<file path="config.mk">
export PLATFORM = asap7
export DESIGN_NAME = div_8bit_seq
export DESIGN_NICKNAME = d
export VERILOG_FILES = /design/src/rtl/div_8bit_seq.sv
export SDC_FILE = /design/constraint.sdc
export NUM_CORES = 1
export LEC_CHECK = 0
export ABC_AREA = 0
export ABC_CLOCK_PERIOD_IN_PS = 270
export BUFFER_PORTS_ARGS = -buffer_cell BUFx2_ASAP7_75t_R
export CAP_MARGIN = 20
export CORE_MARGIN = 1
export CORE_UTILIZATION = 59
export CORNER = BC
export DETAILED_ROUTE_END_ITERATION = 12
export GPL_TIMING_DRIVEN = 0
export MAX_ROUTING_LAYER = M5
export PLACE_DENSITY = 0.85
export SETUP_SLACK_MARGIN = 15.0
export SLEW_MARGIN = 20
export SYNTH_ARGS = -nofsm -noshare
export SYNTH_HDL_FRONTEND = slang
export SYNTH_SLANG_ARGS = --single-unit
</file>
<file path="constraint.sdc">
# times in ps, capacitances in fF
create_clock -name clk -period 270 [get_ports clk]
set_input_delay 27 -clock clk [delete_from_list [all_inputs] [get_ports clk]]
set_output_delay 27 -clock clk [all_outputs]
set_load 10 [all_outputs]
</file>
<file path="src/rtl/div_8bit_seq.sv">
// ----------------------------------------------------------------------------
// div_8bit_seq
//   Iterative restoring divider. It produces one quotient bit per clock by
//   trial subtraction, so a nonzero-divisor operation needs WIDTH BUSY cycles.
//   A valid/ready handshake sits on the issue side and another on the result
//   side. A zero divisor skips the iterations and goes straight to DONE.
//
// Ports
//   clk          in   1      clock, rising edge
//   reset        in   1      asynchronous, active-high reset
//   in_valid     in   1      operands valid
//   in_ready     out  1      high only in IDLE
//   dividend     in   WIDTH  numerator, sampled on accept
//   divisor      in   WIDTH  denominator, sampled on accept
//   out_valid    out  1      high only in DONE
//   out_ready    in   1      consumer takes result
//   quotient     out  WIDTH  result quotient (held until next DONE entry)
//   remainder    out  WIDTH  result remainder (held until next DONE entry)
//   div_by_zero  out  1      last result came from a zero divisor
//
// Configuration
//   DIV_SIGNED_EN  when defined, operands are two's complement. The core
//                  divides magnitudes. Sign fix-up is combinational on the
//                  held results: the quotient is negated when the operand
//                  signs differ, and the remainder takes the dividend's sign.
// ----------------------------------------------------------------------------
module div_8bit_seq #(
    parameter int WIDTH = 8
) (
    input  logic             clk,
    input  logic             reset,
    input  logic             in_valid,
    output logic             in_ready,
    input  logic [WIDTH-1:0] dividend,
    input  logic [WIDTH-1:0] divisor,
    output logic             out_valid,
    input  logic             out_ready,
    output logic [WIDTH-1:0] quotient,
    output logic [WIDTH-1:0] remainder,
    output logic             div_by_zero
);

    localparam int CW = (WIDTH > 1) ? $clog2(WIDTH) : 1;

    typedef enum logic [1:0] {
        S_IDLE = 2'd0,
        S_BUSY = 2'd1,
        S_DONE = 2'd2
    } state_t;

    state_t           state_q, state_d;

    // Iteration state
    logic [WIDTH-1:0] rem_acc_q, rem_acc_d;
    logic [WIDTH-1:0] q_acc_q,   q_acc_d;
    logic [WIDTH-1:0] dvs_q,     dvs_d;
    logic [CW-1:0]    cnt_q,     cnt_d;

    // Held results (magnitudes when signed)
    logic [WIDTH-1:0] quot_q, quot_d;
    logic [WIDTH-1:0] rmd_q,  rmd_d;
    logic             dbz_q,  dbz_d;

    logic             accept;
    logic             finish;
    logic [WIDTH-1:0] a_mag, b_mag;

    // One restoring step
    logic [WIDTH:0]   shifted;
    logic [WIDTH:0]   trial;
    logic             trial_ok;
    logic [WIDTH-1:0] step_rem;
    logic [WIDTH-1:0] step_q;

    assign accept = in_valid && in_ready;
    assign finish = (state_q == S_BUSY) && (cnt_q == '0);

    // Shift {rem_acc,q_acc} left by one. The top WIDTH+1 bits are the
    // partial remainder that is tried against the divisor.
    assign shifted = {rem_acc_q, q_acc_q[WIDTH-1]};

    // (WIDTH+1)-bit a + ~b + 1 subtractor.
    assign trial = shifted + ~{1'b0, dvs_q} + {{WIDTH{1'b0}}, 1'b1};

    // shifted can reach 2^(WIDTH+1)-1 while the divisor stays below 2^WIDTH.
    // When shifted's MSB is set, the difference is positive. Otherwise both
    // values fit in WIDTH bits, so trial's MSB is the sign.
    assign trial_ok = shifted[WIDTH] | ~trial[WIDTH];

    assign step_rem = trial_ok ? trial[WIDTH-1:0] : shifted[WIDTH-1:0];
    assign step_q   = {q_acc_q[WIDTH-2:0], trial_ok};

    // ------------------------------------------------------------------
    // FSM: state register
    // ------------------------------------------------------------------
    always_ff @(posedge clk or posedge reset) begin
        if (reset) state_q <= S_IDLE;
        else       state_q <= state_d;
    end

    // FSM: next state
    always_comb begin
        state_d = state_q;
        case (state_q)
            S_IDLE:  if (in_valid) state_d = (divisor == '0) ? S_DONE : S_BUSY;
            S_BUSY:  if (cnt_q == '0) state_d = S_DONE;
            S_DONE:  if (out_ready) state_d = S_IDLE;
            default: state_d = S_IDLE;
        endcase
    end

    // FSM: outputs
    always_comb begin
        in_ready  = 1'b0;
        out_valid = 1'b0;
        case (state_q)
            S_IDLE:  in_ready  = 1'b1;
            S_DONE:  out_valid = 1'b1;
            default: ;
        endcase
    end

    // ------------------------------------------------------------------
    // Datapath
    // ------------------------------------------------------------------
    always_comb begin
        rem_acc_d = rem_acc_q;
        q_acc_d   = q_acc_q;
        dvs_d     = dvs_q;
        cnt_d     = cnt_q;
        quot_d    = quot_q;
        rmd_d     = rmd_q;
        dbz_d     = dbz_q;
        if (accept) begin
            if (divisor == '0) begin
                quot_d = '1;
                rmd_d  = dividend;
                dbz_d  = 1'b1;
            end else begin
                // The quotient bits shift into q_acc as the dividend shifts out.
                rem_acc_d = '0;
                q_acc_d   = a_mag;
                dvs_d     = b_mag;
                cnt_d     = CW'(WIDTH - 1);
                dbz_d     = 1'b0;
            end
        end else if (state_q == S_BUSY) begin
            rem_acc_d = step_rem;
            q_acc_d   = step_q;
            if (cnt_q == '0) begin
                quot_d = step_q;
                rmd_d  = step_rem;
            end else begin
                cnt_d = cnt_q - CW'(1);
            end
        end
    end

    always_ff @(posedge clk or posedge reset) begin
        if (reset) begin
            rem_acc_q <= '0;
            q_acc_q   <= '0;
            dvs_q     <= '0;
            cnt_q     <= '0;
            quot_q    <= '0;
            rmd_q     <= '0;
            dbz_q     <= 1'b0;
        end else begin
            rem_acc_q <= rem_acc_d;
            q_acc_q   <= q_acc_d;
            dvs_q     <= dvs_d;
            cnt_q     <= cnt_d;
            quot_q    <= quot_d;
            rmd_q     <= rmd_d;
            dbz_q     <= dbz_d;
        end
    end

    assign div_by_zero = dbz_q;

`ifdef DIV_SIGNED_EN
    // Signs of the operation in flight, and signs of the held result.
    // The held-result flags are updated only on DONE entry, so the outputs
    // stay stable while the next operation iterates.
    logic op_qneg_q,  op_qneg_d;
    logic op_rneg_q,  op_rneg_d;
    logic res_qneg_q, res_qneg_d;
    logic res_rneg_q, res_rneg_d;

    assign a_mag = dividend[WIDTH-1] ? -dividend : dividend;
    assign b_mag = divisor[WIDTH-1]  ? -divisor  : divisor;

    always_comb begin
        op_qneg_d  = op_qneg_q;
        op_rneg_d  = op_rneg_q;
        res_qneg_d = res_qneg_q;
        res_rneg_d = res_rneg_q;
        if (accept) begin
            if (divisor == '0) begin
                // A zero-divisor result is reported raw, with no fix-up.
                res_qneg_d = 1'b0;
                res_rneg_d = 1'b0;
            end else begin
                op_qneg_d = dividend[WIDTH-1] ^ divisor[WIDTH-1];
                op_rneg_d = dividend[WIDTH-1];
            end
        end else if (finish) begin
            res_qneg_d = op_qneg_q;
            res_rneg_d = op_rneg_q;
        end
    end

    always_ff @(posedge clk or posedge reset) begin
        if (reset) begin
            op_qneg_q  <= 1'b0;
            op_rneg_q  <= 1'b0;
            res_qneg_q <= 1'b0;
            res_rneg_q <= 1'b0;
        end else begin
            op_qneg_q  <= op_qneg_d;
            op_rneg_q  <= op_rneg_d;
            res_qneg_q <= res_qneg_d;
            res_rneg_q <= res_rneg_d;
        end
    end

    // For most-negative / -1, the magnitude quotient is 2^(WIDTH-1) and is
    // not negated, so it already reads as the most-negative value.
    assign quotient  = res_qneg_q ? -quot_q : quot_q;
    assign remainder = res_rneg_q ? -rmd_q  : rmd_q;
`else
    assign a_mag     = dividend;
    assign b_mag     = divisor;
    assign quotient  = quot_q;
    assign remainder = rmd_q;
`endif

endmodule

</file>
# Yosys cells after proc, flatten, opt, wreduce, memory -nomap -nowiden
# Cells that the tools add are included.
[word_totals]
regBits = 46
in_bits = 20
wordCells = 61
[op_classes]
n_addsub = 3
n_eq_ne = 8
n_mux = 27
n_bitwise = 4
n_reduce_logical = 11
[op_table]
columns = ["operator", "count"]
rows = [
  ["8-bit 2-to-1 mux", 15],
  ["3-bit 2-to-1 mux", 4],
  ["9-bit by 1-bit adder with 9-bit output, second input constant", 1],
  ["9-bit adder", 1],
  ["8-bit inverter with 9-bit output", 1],
  ["3-bit AND reduction", 3],
  ["8-bit zero test", 1],
  ["2-bit 2-to-1 mux", 4],
  ["2-bit inequality test, second input constant", 4],
  ["2-bit one-hot mux with 3 select lines", 1],
  ["2-bit by 1-bit inequality test with 1-bit output, second input constant", 2],
  ["2-bit AND reduction", 2],
  ["2-bit nonzero test", 2],
  ["3-bit zero test", 1],
  ["1-bit 2-to-1 mux", 3],
  ["3-bit by 1-bit subtractor with 3-bit output, second input constant", 1],
  ["2-bit by 1-bit equality test with 1-bit output, second input constant", 1],
  ["2-bit equality test, second input constant", 1],
  ["2-bit zero test", 1],
  ["1-bit inverter", 2],
  ["1-bit logical AND", 1],
  ["1-bit OR", 1],
]

# Longest topological paths before layout
# Gate-level depths: netlist of run 1.
[depth]
word_depth = 9
mapped_depth = 8

# Least setup slack after synthesis of run 1
# OpenSTA, ideal clock, no wires.
[synth_path]
kind = "register to register"
start = "register q_acc_q[7]"
end = "register rmd_q[0], in the netlist remainder[0]"
t_arrival_ps = 230.0
required_ps = 255.3
path_slack_ps = 25.3
stages_incl_launch_ff = 9
period_less_slack_ps = 244.7
path_cell_list = "DFFASRHQNx1 > INVx1 > NOR2x1 > FAx1 > MAJx2 > OAI21x1 > AOI211x1 > AO221x1 > OA22x2"
[synth_via]
elab_chain_cells = 8
[synth_rtl]
columns = ["item", "line_no", "text"]
rows = [
  ["from (decl)", "55", "logic [WIDTH-1:0] q_acc_q, q_acc_d;"],
  ["from (signal assigned)", "170", "q_acc_q <= q_acc_d;"],
  ["9-bit adder", "83", "assign trial = shifted + ~{1'b0, dvs_q} + {{WIDTH{1'b0}}, 1'b1};"],
  ["9-bit by 1-bit adder with 9-bit output", "83", ""],
  ["1-bit inverter", "88", "assign trial_ok = shifted[WIDTH] | ~trial[WIDTH];"],
  ["1-bit OR", "88", ""],
  ["8-bit 2-to-1 mux *", "90", "assign step_rem = trial_ok ? trial[WIDTH-1:0] : shifted[WIDTH-1:0];"],
  ["8-bit 2-to-1 mux *", "150", "if (cnt_q == '0) begin"],
  ["8-bit 2-to-1 mux *", "147", "end else if (state_q == S_BUSY) begin"],
  ["8-bit 2-to-1 mux *", "134", "if (accept) begin"],
  ["to (signal assigned)", "174", "rmd_q <= rmd_d;"],
  ["to (decl)", "61", "logic [WIDTH-1:0] rmd_q, rmd_d;"],
]
# Mark *: on every way between the ends. The rest lies on a longest branch, timed or not. The select of a mux whose other input is x is not followed.
# A chain may end at the register's enable or synchronous reset.

# Worst setup path after layout of run 1
[layout_path]
start = "register q_acc_q[7]"
end = "register rmd_q[7], in the netlist remainder[7]"
[layout_via]
elab_chain_cells = 8
[layout_rtl]
columns = ["item", "line_no"]
rows = [
  ["9-bit adder *", "83"],
  ["9-bit by 1-bit adder with 9-bit output *", "83"],
  ["1-bit inverter", "88"],
  ["1-bit OR", "88"],
  ["8-bit 2-to-1 mux *", "90"],
  ["8-bit 2-to-1 mux *", "150"],
  ["8-bit 2-to-1 mux *", "147"],
  ["8-bit 2-to-1 mux *", "134"],
]
# Marked as above.

==> out/qor.csv, run 1 <==
metric,value,unit
status,finished clean,
worst-skew pair later-pin latency,43,ps
Slew @ Worst Pin,147,ps
Clock Skew,5.02,ps
crit path launch type,flop,
Synth cell types,36,
WS Path Type,flop to flop,
Power Total,2.36,mW
post-synthesis area per instance,0.147,sq um
Gate Count Post-Synth,281,
Critical path destination,remainder[7]$_DFFE_PP0P_,
first-pass GRT wire length,1320,um
drt pass-1 iters,3,
sw frac,46.5,%
total grt overflow,0,
MaxCap Viol Count,0,
Clk pwr share,6.2,%
slowest cell on the critical path,DFFASRHQNx1,
Max-slew headroom,54.2,%
DIE WIDTH,10.4,um
reg-to-reg startpoint,q_acc_q[7]$_DFFE_PP0P_,
clock sinks,46,
Remaining DRCs,0,
Syn. warnings,1,
CP arrival,274,ps
shortest period the worst path allows,245,ps
share of layout cells above drive strength 1,40.4,%
"FF+latch count, synth",46,
RSZ-0062 raised after global routing,false,
largest net degree at the start of global routing,47,
DRT antenna net count,0,
ANT cells,0,
num ports,39,
Die Area,107,sq um
Critical Path Fanout Max,6,
Finished Layout Cells,449,
sequential share of the synthesized area,42.2,%
global placer's final weighted congestion,0.598,
# port buffers,38,
Max Transition Viols Final,0,
Worst R2R Path Depth,9,
hpwl dp,617,um
area delta synth->final,20.9,%
FF-to-FF setup slack,25,ps
Crit path largest cell delay,51,ps
Final Hold Fails,0,
Post-layout nets,409,
Bufs on Longest Clock Path,2,
HP Start,in_valid,
largest cells by area after synthesis,"DFFASRHQNx1 42%, OA21x2 6.2%, AOI21x1 5.7%, NAND2x1 4.5%, OA211x2 3.7%",
CP cell instances,INVx2 -> NOR2x1 -> FAx1 -> MAJx2 -> OAI21x1 -> AOI211x1 -> BUFx3 -> OA21x2 -> AO21x1,
"Cell Area, Synth",41.3,sq um
worst hold slack,4.21,ps
Clock Tree Root,BUFx2,
Worst Hold Depth,2,
worst hold path class,input pin to flop,
DP Cell Count,424,
Yosys top cell by area,DFFASRHQNx1,
M3 wire length,418,um
Lkg Pwr,24.8,nW
Pwr Density,47300,nW/um^2
Net Sw Power,1.10,mW
WL M4,62,um
share of the synthesized area in the top cell type,42.2,%
Final Setup Violations,0,
Vias per Instance,6.76,
most common cell in the netlist,DFFASRHQNx1,
Core Rows,30,
H-tree levels,2,
CTS buffer count,5,
initial core utilization,61.3,%
DRT iter0 DRCs,122,
fraction of registers with async set/reset,100,%
Via Count,3036,
fillers,353,
die height,10.4,um
dominant synthesized flop cell,DFFASRHQNx1,
FMAX,4090,MHz
CTS tree,built,
Total Routing Usage GR,12.2,%
fin crit share,90.6,%
Avg WL per Cell,1.82,um
CP startpoint,q_acc_q[7]$_DFFE_PP0P_,
R2R Path End,remainder[7]$_DFFE_PP0P_,
core area,67.4,sq um
worst endpoint required time,299,ps
wl on M2,310,um
internal cell power,1.26,mW
combinational share of power,68.2,%
Routed WL,817,um
Crit. End Element,flop,
Reg power frac,25.6,%
top post-synthesis cells by count,"46 x DFFASRHQNx1, 34 x INVx1, 25 x OA21x2",
number of global-route vias before repair,2785,
Max IR drop VDD,10300,uV
Worst-path clk slew,36,ps
-- worst min path at each step --
| stage | slack [ps] | endpoint |
|---|---|---|
| finish | 4 | dvs_q[3]$_DFFE_PP0P_ |
| global route | 2 | dvs_q[3]$_DFFE_PP0P_ |
| CTS | 3 | dvs_q[3]$_DFFE_PP0P_ |
| detailed placement | 39 | remainder[1]$_DFFE_PP0P_ |
| global placement | 38 | remainder[3]$_DFFE_PP0P_ |
| floorplan | 32 | dvs_q[3]$_DFFE_PP0P_ |
-- stage by stage --
step | area [sq um] | setup slack (ps) | setup TNS, ps | util (%)
after CTS | 49.6 | 17.6 | 0 | 73.7
after floorplan | 43.2 | 25.3 | 0 | -
final | 49.9 | 25.4 | 0 | 74.1
after global placement | 47.8 | 0.470 | 0 | 70.9
after global routing | 49.9 | 17.4 | 0 | 74.1
after detailed placement | 47.8 | -1.60 | -1.60 | 70.9
-- cell families after synthesis --
group	count (synthesis)	share of synthesized area, %
compound gates	104	30.9
simple gates	65	14.4
buf+inv	49	6.22
flops	46	42.2
xor+xnor	10	3.96
fa+ha+maj	6	2.08
other cells	1	0.106
-- cell type report --
type	instances	area (sq um)	share of cell area (%)
clock buffer	6	0.598	1.20
timing repair buffer	55	4.13	8.27
sequential	46	17.4	34.9
buffer	14	1.02	2.04
tap	60	1.75	3.50
tie	46	2.01	4.03
clock inverter	2	0.175	0.350
inverter	35	1.57	3.15
multi-input combinational	185	21.2	42.5
-- registers in the layout, indices dropped and copies added, names as in the netlist --
signal	count
dvs_q	8
rem_acc_q	8
state_q	2
quotient	8
div_by_zero	1
q_acc_q	8
remainder	8
cnt_q	3
-- routing by layer --
layer  global-route usage [%]  share of wire, %  vias up
M4                       2.05               7.6       24
M1                          -                 -     1143
M2                       21.9                38     1704
M5                       2.75               3.1        0
M6                          -                 0        0
M7                          -                 0        -
M3                       19.0                51      165
-- power groups by stage --
stage,registers [mW],clock network (mW),logic (mW)
5_1_grt,0.612,0.152,1.66
4_1_cts,0.601,0.147,1.58
6_report,0.603,0.147,1.61
3_5_place_dp,0.612,0,1.53
3_3_place_gp,0.609,0,1.51
2_1_floorplan,0.593,0,1.35
-- repair_timing --
action | CTS | global route
resized for setup | 0 | 1
setup buffers | 5 | 3
hold buffers | 9 | 0
endpoints found under the setup margin | 12 | 11
pin swaps | 0 | 3
hold endpoints to repair | 9 | 0
-- layout by cell type, fill, tap and decap left out, types with 6 or more instances in the layout --
cell type	n
INVx1	32
AND3x1	13
NAND2x1	21
BUFx3	8
BUFx2	66
AOI21x1	20
AO21x1	12
NOR2x1	6
AOI22x1	9
TIEHIx1	46
DFFASRHQNx1	46
OA211x2	13
OA21x2	25
AND2x2	11
-- worst max-delay path: cells and delay by family (launching register included) --
family / cells / cell delay, ps
AOI/OAI and AO/OA: 4 / 76
adders and majority gates: 2 / 53
DFF: 1 / 51
buffers and inverters: 2 / 34
and+or+nand+nor: 1 / 15
Power figures use the tool's default switching activity.
==> run 2, diff against run 1 <==
CORE_MARGIN = unset   (was 1)
REMOVE_ABC_BUFFERS = 1   (was unset)
==> run 2 against run 1 <==
Compared with the run above:
- count of clock-buffer cells in the layout rose by 1
- clock skew fell by 1.1 ps
- critical path type unchanged
- via count fell by 1.1%
- sequential share of layout area rose by 0.36 points
- sequential power rose by 2%
- clock power barely moved
- first-iteration DRC count fell by 22%
- combinational power fell by 4%
- critical path depth did not move
==> out/qor.csv, run 2 (synthesis results as in run 1) <==
metric,value,unit
FF-to-FF setup slack,19,ps
crit path launch type,flop,
total grt overflow,0,
MaxCap Viol Count,0,
Remaining DRCs,0,
CTS tree,built,
Max IR drop VDD,11200,uV
Worst-path clk slew,32,ps
Routed WL,826,um
"commonest non-fill, non-tap cell in the layout",BUFx2,
Post-layout nets,395,
most frequent cells in the layout,"53 x BUFx2, 46 x DFFASRHQNx1, 46 x TIEHIx1",
design area,49.4,sq um
Via Count,3003,
Slew @ Worst Pin,158,ps
Die Area,107,sq um
Clock Tree Root,BUFx2,
Clock Skew,3.97,ps
area delta synth->final,19.7,%
worst hold path class,input pin to flop,
initial core utilization,61.3,%
status,finished clean,
# port buffers,38,
internal cell power,1.23,mW
hpwl dp,565,um
shortest period the worst path allows,251,ps
DRT antenna net count,0,
Vias per Instance,6.90,
Final Hold Fails,0,
share of layout cells above drive strength 1,38.7,%
HP Start,in_valid,
sw frac,46.9,%
CTS buffer count,5,
fillers,331,
die height,10.4,um
slowest cell on the critical path,DFFASRHQNx1,
Bufs on Longest Clock Path,2,
placed cell areas,46.8,sq um
Lkg Pwr,24.5,nW
Avg WL per Cell,1.90,um
R2R Path End,remainder[3]$_DFFE_PP0P_,
hold endpoint,dvs_q[3]$_DFFE_PP0P_,
reg-to-reg startpoint,q_acc_q[7]$_DFFE_PP0P_,
global placer's final weighted congestion,0.565,
Final Setup Violations,0,
combinational share of power,67.2,%
H-tree levels,2,
Total Routing Usage GR,12.5,%
RSZ-0062 raised after global routing,false,
number of global-route vias before repair,2688,
Pwr Density,46800,nW/um^2
num ports,39,
first-pass GRT wire length,1340,um
Finished Layout Cells,435,
Net Sw Power,1.08,mW
DIE WIDTH,10.4,um
Clk pwr share,6.3,%
WS Path Type,flop to flop,
Crit. End Element,flop,
drt pass-1 iters,4,
CP cell instances,INVx1 -> NOR2x1 -> FAx1 -> MAJx2 -> OAI21x1 -> AOI211x1 -> BUFx3 -> AOI22x1 -> AOI22x1,
PnR worst setup slack,19.1,ps
largest net degree at the start of global routing,47,
Worst R2R Path Depth,9,
Critical Path Fanout Max,6,
core area,67.4,sq um
CP arrival,288,ps
FMAX,3980,MHz
worst endpoint required time,307,ps
Crit path largest cell delay,49,ps
Max Transition Viols Final,0,
worst-skew pair later-pin latency,42,ps
pre-CTS setup slack,-119,ps
Reg power frac,26.5,%
Worst Hold Depth,2,
Max-slew headroom,50.7,%
clock sinks,46,
ANT cells,0,
Core Rows,30,
fin crit share,92.9,%
most frequent CP cell,AOI22x1,
DRT iter0 DRCs,95,
DP Cell Count,410,
run 2: changes by cell type in the layout (fill, tap and decap cells not counted), sizes merged:
| cell | delta |
|---|---|
| OAI21 | +1 |
| INV | -1 |
| BUF | -14 |
run 2: critical path: cells and delay by family (launching register included):
kind | cells | cell delay (ps)
fa+ha+maj | 2 | 51
flops | 1 | 49
compound gates | 4 | 84
buf+inv | 2 | 42
simple gates | 1 | 15
run 2: cell type report:
| type | count | area (sq um) | share of cell area, % |
|---|---|---|---|
| clock buffer | 7 | 0.671 | 1.36 |
| clock inverter | 1 | 0.102 | 0.207 |
| inverter | 35 | 1.56 | 3.16 |
| multi-input combinational | 186 | 21.7 | 43.8 |
| sequential | 46 | 17.4 | 35.3 |
| tap | 60 | 1.75 | 3.54 |
| tie | 46 | 2.01 | 4.07 |
| timing repair buffer | 54 | 4.21 | 8.53 |
run 2: how the worst max path moves through the flow:
stage / end / depth (start not counted) / startpoint / slack, ps
3_3_place_gp: rem_acc_q[7]$_DFFE_PP0P_ / 6 / state_q[0]$_DFFE_PP0P_ / -117
3_5_place_dp: rem_acc_q[7]$_DFFE_PP0P_ / 6 / state_q[0]$_DFFE_PP0P_ / -119
4_1_cts: remainder[3]$_DFFE_PP0P_ / 9 / q_acc_q[7]$_DFFE_PP0P_ / 24
6_report: remainder[3]$_DFFE_PP0P_ / 9 / q_acc_q[7]$_DFFE_PP0P_ / 19
2_1_floorplan: rem_acc_q[7]$_DFFE_PP0P_ / 6 / state_q[0]$_DFFE_PP0P_ / -71
5_1_grt: remainder[3]$_DFFE_PP0P_ / 9 / q_acc_q[7]$_DFFE_PP0P_ / 15
run 2: per-layer routing:
metal	wire length [um]	global-route usage, %
M2	288	22.4
M3	421	19.2
M4	83	1.93
M5	32	3.25
M6	0	-
M7	0	-
run 2: stage by stage:
stage                     total power, mW  utilization, %  hold WS (ps)  setup TNS (ps)
after floorplan                      1.92               -          31.6            -652
after global placement               2.09            69.4          38.2           -1989
after detailed placement             2.11            69.4          38.6           -2072
after CTS                            2.30            73.4          6.49               0
after global routing                 2.38            73.4          4.96               0
final                                2.31            73.4          7.00               0
run 2: timing repair:
item | 4_1_cts | 5_1_grt
setup endpoints to repair | 46 | 0
setup buffers | 7 | 0
hold buffers | 9 | 0
resized for setup | 5 | 0
endpoints found under the hold margin | 9 | 0
run 2: power by group through the flow:
| stage | combinational [mW] | clock (mW) | sequential [mW] |
|---|---|---|---|
| 5_1_grt | 1.60 | 0.153 | 0.623 |
| 2_1_floorplan | 1.32 | 0 | 0.597 |
| 3_5_place_dp | 1.49 | 0 | 0.617 |
| 4_1_cts | 1.54 | 0.146 | 0.612 |
| 6_report | 1.55 | 0.145 | 0.613 |
| 3_3_place_gp | 1.48 | 0 | 0.614 |
==> run 3, diff against run 2 <==
--- a/config.mk
+++ b/config.mk
@@ -10,3 +10,2 @@
 export BUFFER_PORTS_ARGS = -buffer_cell BUFx2_ASAP7_75t_R
-export CAP_MARGIN = 20
 export CORE_UTILIZATION = 59
==> constraint.sdc (replaced) <==
# times in ps, capacitances in fF
create_clock -name clk -period 270 [get_ports clk]
set_input_delay 13.5 -clock clk [delete_from_list [all_inputs] [get_ports clk]]
set_output_delay 13.5 -clock clk [all_outputs]
set_load 10 [all_outputs]
==> run 3 against run 2 <==
Compared with the run above:
- the run now ends with hold timing unresolved
- register-to-register slack hardly changed
- sequential power barely moved
- worst setup slack better by 1.4 ps
- clock power about the same
- cell area increased by 2.7%
- critical path depth is the same
- combinational power about the same
- power rose by 0.43%
- non-clock buffer count increased by 18
- die area unchanged
- critical path type unchanged
- critical endpoint unchanged
==> out/qor.csv, run 3 (synthesis results as in run 1) <==
metric,value,unit
FMAX,4010,MHz
global placer's final weighted congestion,0.565,
Routed WL,857,um
WS Path Type,flop to flop,
Lkg Pwr,25.3,nW
Net Sw Power,1.09,mW
Max IR drop VDD,11100,uV
hpwl dp,565,um
CTS tree,built,
core area,67.4,sq um
drt pass-1 iters,4,
Die Area,107,sq um
number of global-route vias before repair,2796,
DIE WIDTH,10.4,um
CP arrival,286,ps
status,finished with violations,
Layout Utilization,75.3,%
worst hold path class,input pin to async pin,
area of the multi-input gates,21.7,sq um
# port buffers,38,
Crit path largest cell delay,49,ps
Slew @ Worst Pin,162,ps
total grt overflow,0,
MaxCap Viol Count,0,
Final Hold Fails,4,
Max-slew headroom,49.4,%
"commonest non-fill, non-tap cell in the layout",BUFx2,
Remaining DRCs,0,
Post-layout nets,413,
Reg area,17.4,sq um
Core Rows,30,
CP cell instances,INVx1 -> NOR2x1 -> FAx1 -> MAJx2 -> OAI21x1 -> AOI211x1 -> BUFx3 -> AOI22x1 -> AOI22x1,
combinational share of power,67.3,%
Max Transition Viols Final,0,
crit path launch type,flop,
Crit. End Element,flop,
failing checks,hold timing,
Reg power frac,26.4,%
Worst-path clk slew,32,ps
worst endpoint required time,307,ps
H-tree levels,2,
worst-skew pair later-pin latency,42,ps
initial core utilization,61.3,%
Avg WL per Cell,1.89,um
fin crit share,92.4,%
clock sinks,46,
placed cell areas,46.8,sq um
fillers,323,
num ports,39,
Power Total,2.32,mW
Clock Skew,3.70,ps
Vias per Instance,6.90,
area delta synth->final,22.9,%
internal cell power,1.23,mW
Bufs on Longest Clock Path,2,
most frequent cells in the layout,"71 x BUFx2, 46 x DFFASRHQNx1, 46 x TIEHIx1",
Final Setup Violations,0,
die height,10.4,um
Via Count,3127,
shortest period the worst path allows,250,ps
design area,50.7,sq um
ANT cells,0,
CTS buffer count,5,
DRT iter0 DRCs,122,
RSZ-0062 raised after global routing,false,
most frequent CP cell,AOI22x1,
worst hold slack,-3.68,ps
largest net degree at the start of global routing,47,
Clk pwr share,6.3,%
DRT antenna net count,0,
Clock Tree Root,BUFx2,
slowest cell on the critical path,DFFASRHQNx1,
first-pass GRT wire length,1380,um
Pwr Density,45800,nW/um^2
share of layout cells above drive strength 1,41.5,%
Critical Path Fanout Max,6,
Total Routing Usage GR,12.8,%
sw frac,46.8,%
run 3: changes by cell type in the layout (fill, tap and decap cells not counted), sizes merged:
cell and change:
BUF +18
run 3: final cells by class:
type,count,share of cell area (%)
multi-input cells,186,42.7
flip-flops and latches,46,34.4
repair buffers,72,10.9
tie cells,46,3.97
well taps,60,3.45
inverters,35,3.08
clock buffers,7,1.32
clock inverters,1,0.201
run 3: path summary, 6_finish.rpt:
kind | startpoint | slack [ps] | depth (start not counted) | to
worst max-delay path | q_acc_q[7]$_DFFE_PP0P_ | 20 | 9 | remainder[3]$_DFFE_PP0P_
worst min-delay path | reset | -4 | 2 | quotient[1]$_DFFE_PP0P_
worst max register to register | q_acc_q[7]$_DFFE_PP0P_ | 20 | 9 | remainder[3]$_DFFE_PP0P_
worst min register to register | remainder[2]$_DFFE_PP0P_ | 38 | 1 | remainder[2]$_DFFE_PP0P_
max in group asynchronous | reset | 233 | 2 | remainder[5]$_DFFE_PP0P_
min in group clk | out_ready | 8 | 5 | state_q[1]$_DFFE_PP0P_
run 3: stage by stage:
stage / hold WS [ps] / std cells / worst slack [ps] / TNS, ps
detailed placement: 30.9 / 410 / -119 / -2072
global route: 1.96 / 453 / 15.6 / 0
finish: -3.68 / 453 / 20.5 / 0
CTS: 2.64 / 453 / 23.9 / 0
floorplan: 18.1 / 312 / -71.2 / -652
global placement: 30.7 / 410 / -117 / -1989
run 3: what timing repair did:
item,CTS,global route
resized for setup,5,0
setup buffers,7,0
hold buffers,27,0
endpoints found under the setup margin,46,0
hold endpoints to repair,21,0
run 3: layer usage:
| layer | GRT usage, % | routed length (um) | share of wire, % | vias to the layer above |
|---|---|---|---|---|
| M1 | - | - | - | 1151 |
| M2 | 22.6 | 294 | 34 | 1712 |
| M3 | 20.2 | 440 | 51 | 230 |
| M4 | 1.93 | 87 | 10 | 34 |
| M5 | 3.40 | 35 | 4.1 | 0 |
| M6 | - | 0 | 0 | 0 |
| M7 | - | 0 | 0 | - |
run 3: power groups by stage:
stage	clock network, mW	logic, mW	registers, mW
floorplan	0	1.32	0.597
global placement	0	1.48	0.614
CTS	0.146	1.55	0.612
detailed placement	0	1.49	0.617
finish	0.146	1.56	0.613
global route	0.153	1.61	0.622
run 3: worst max-delay path, delay by kind of cell (launching register included):
kind,cells,cell delay [ps]
compound gates,4,84
fa+ha+maj,2,51
flops,1,49
buf+inv,2,42
simple gates,1,15
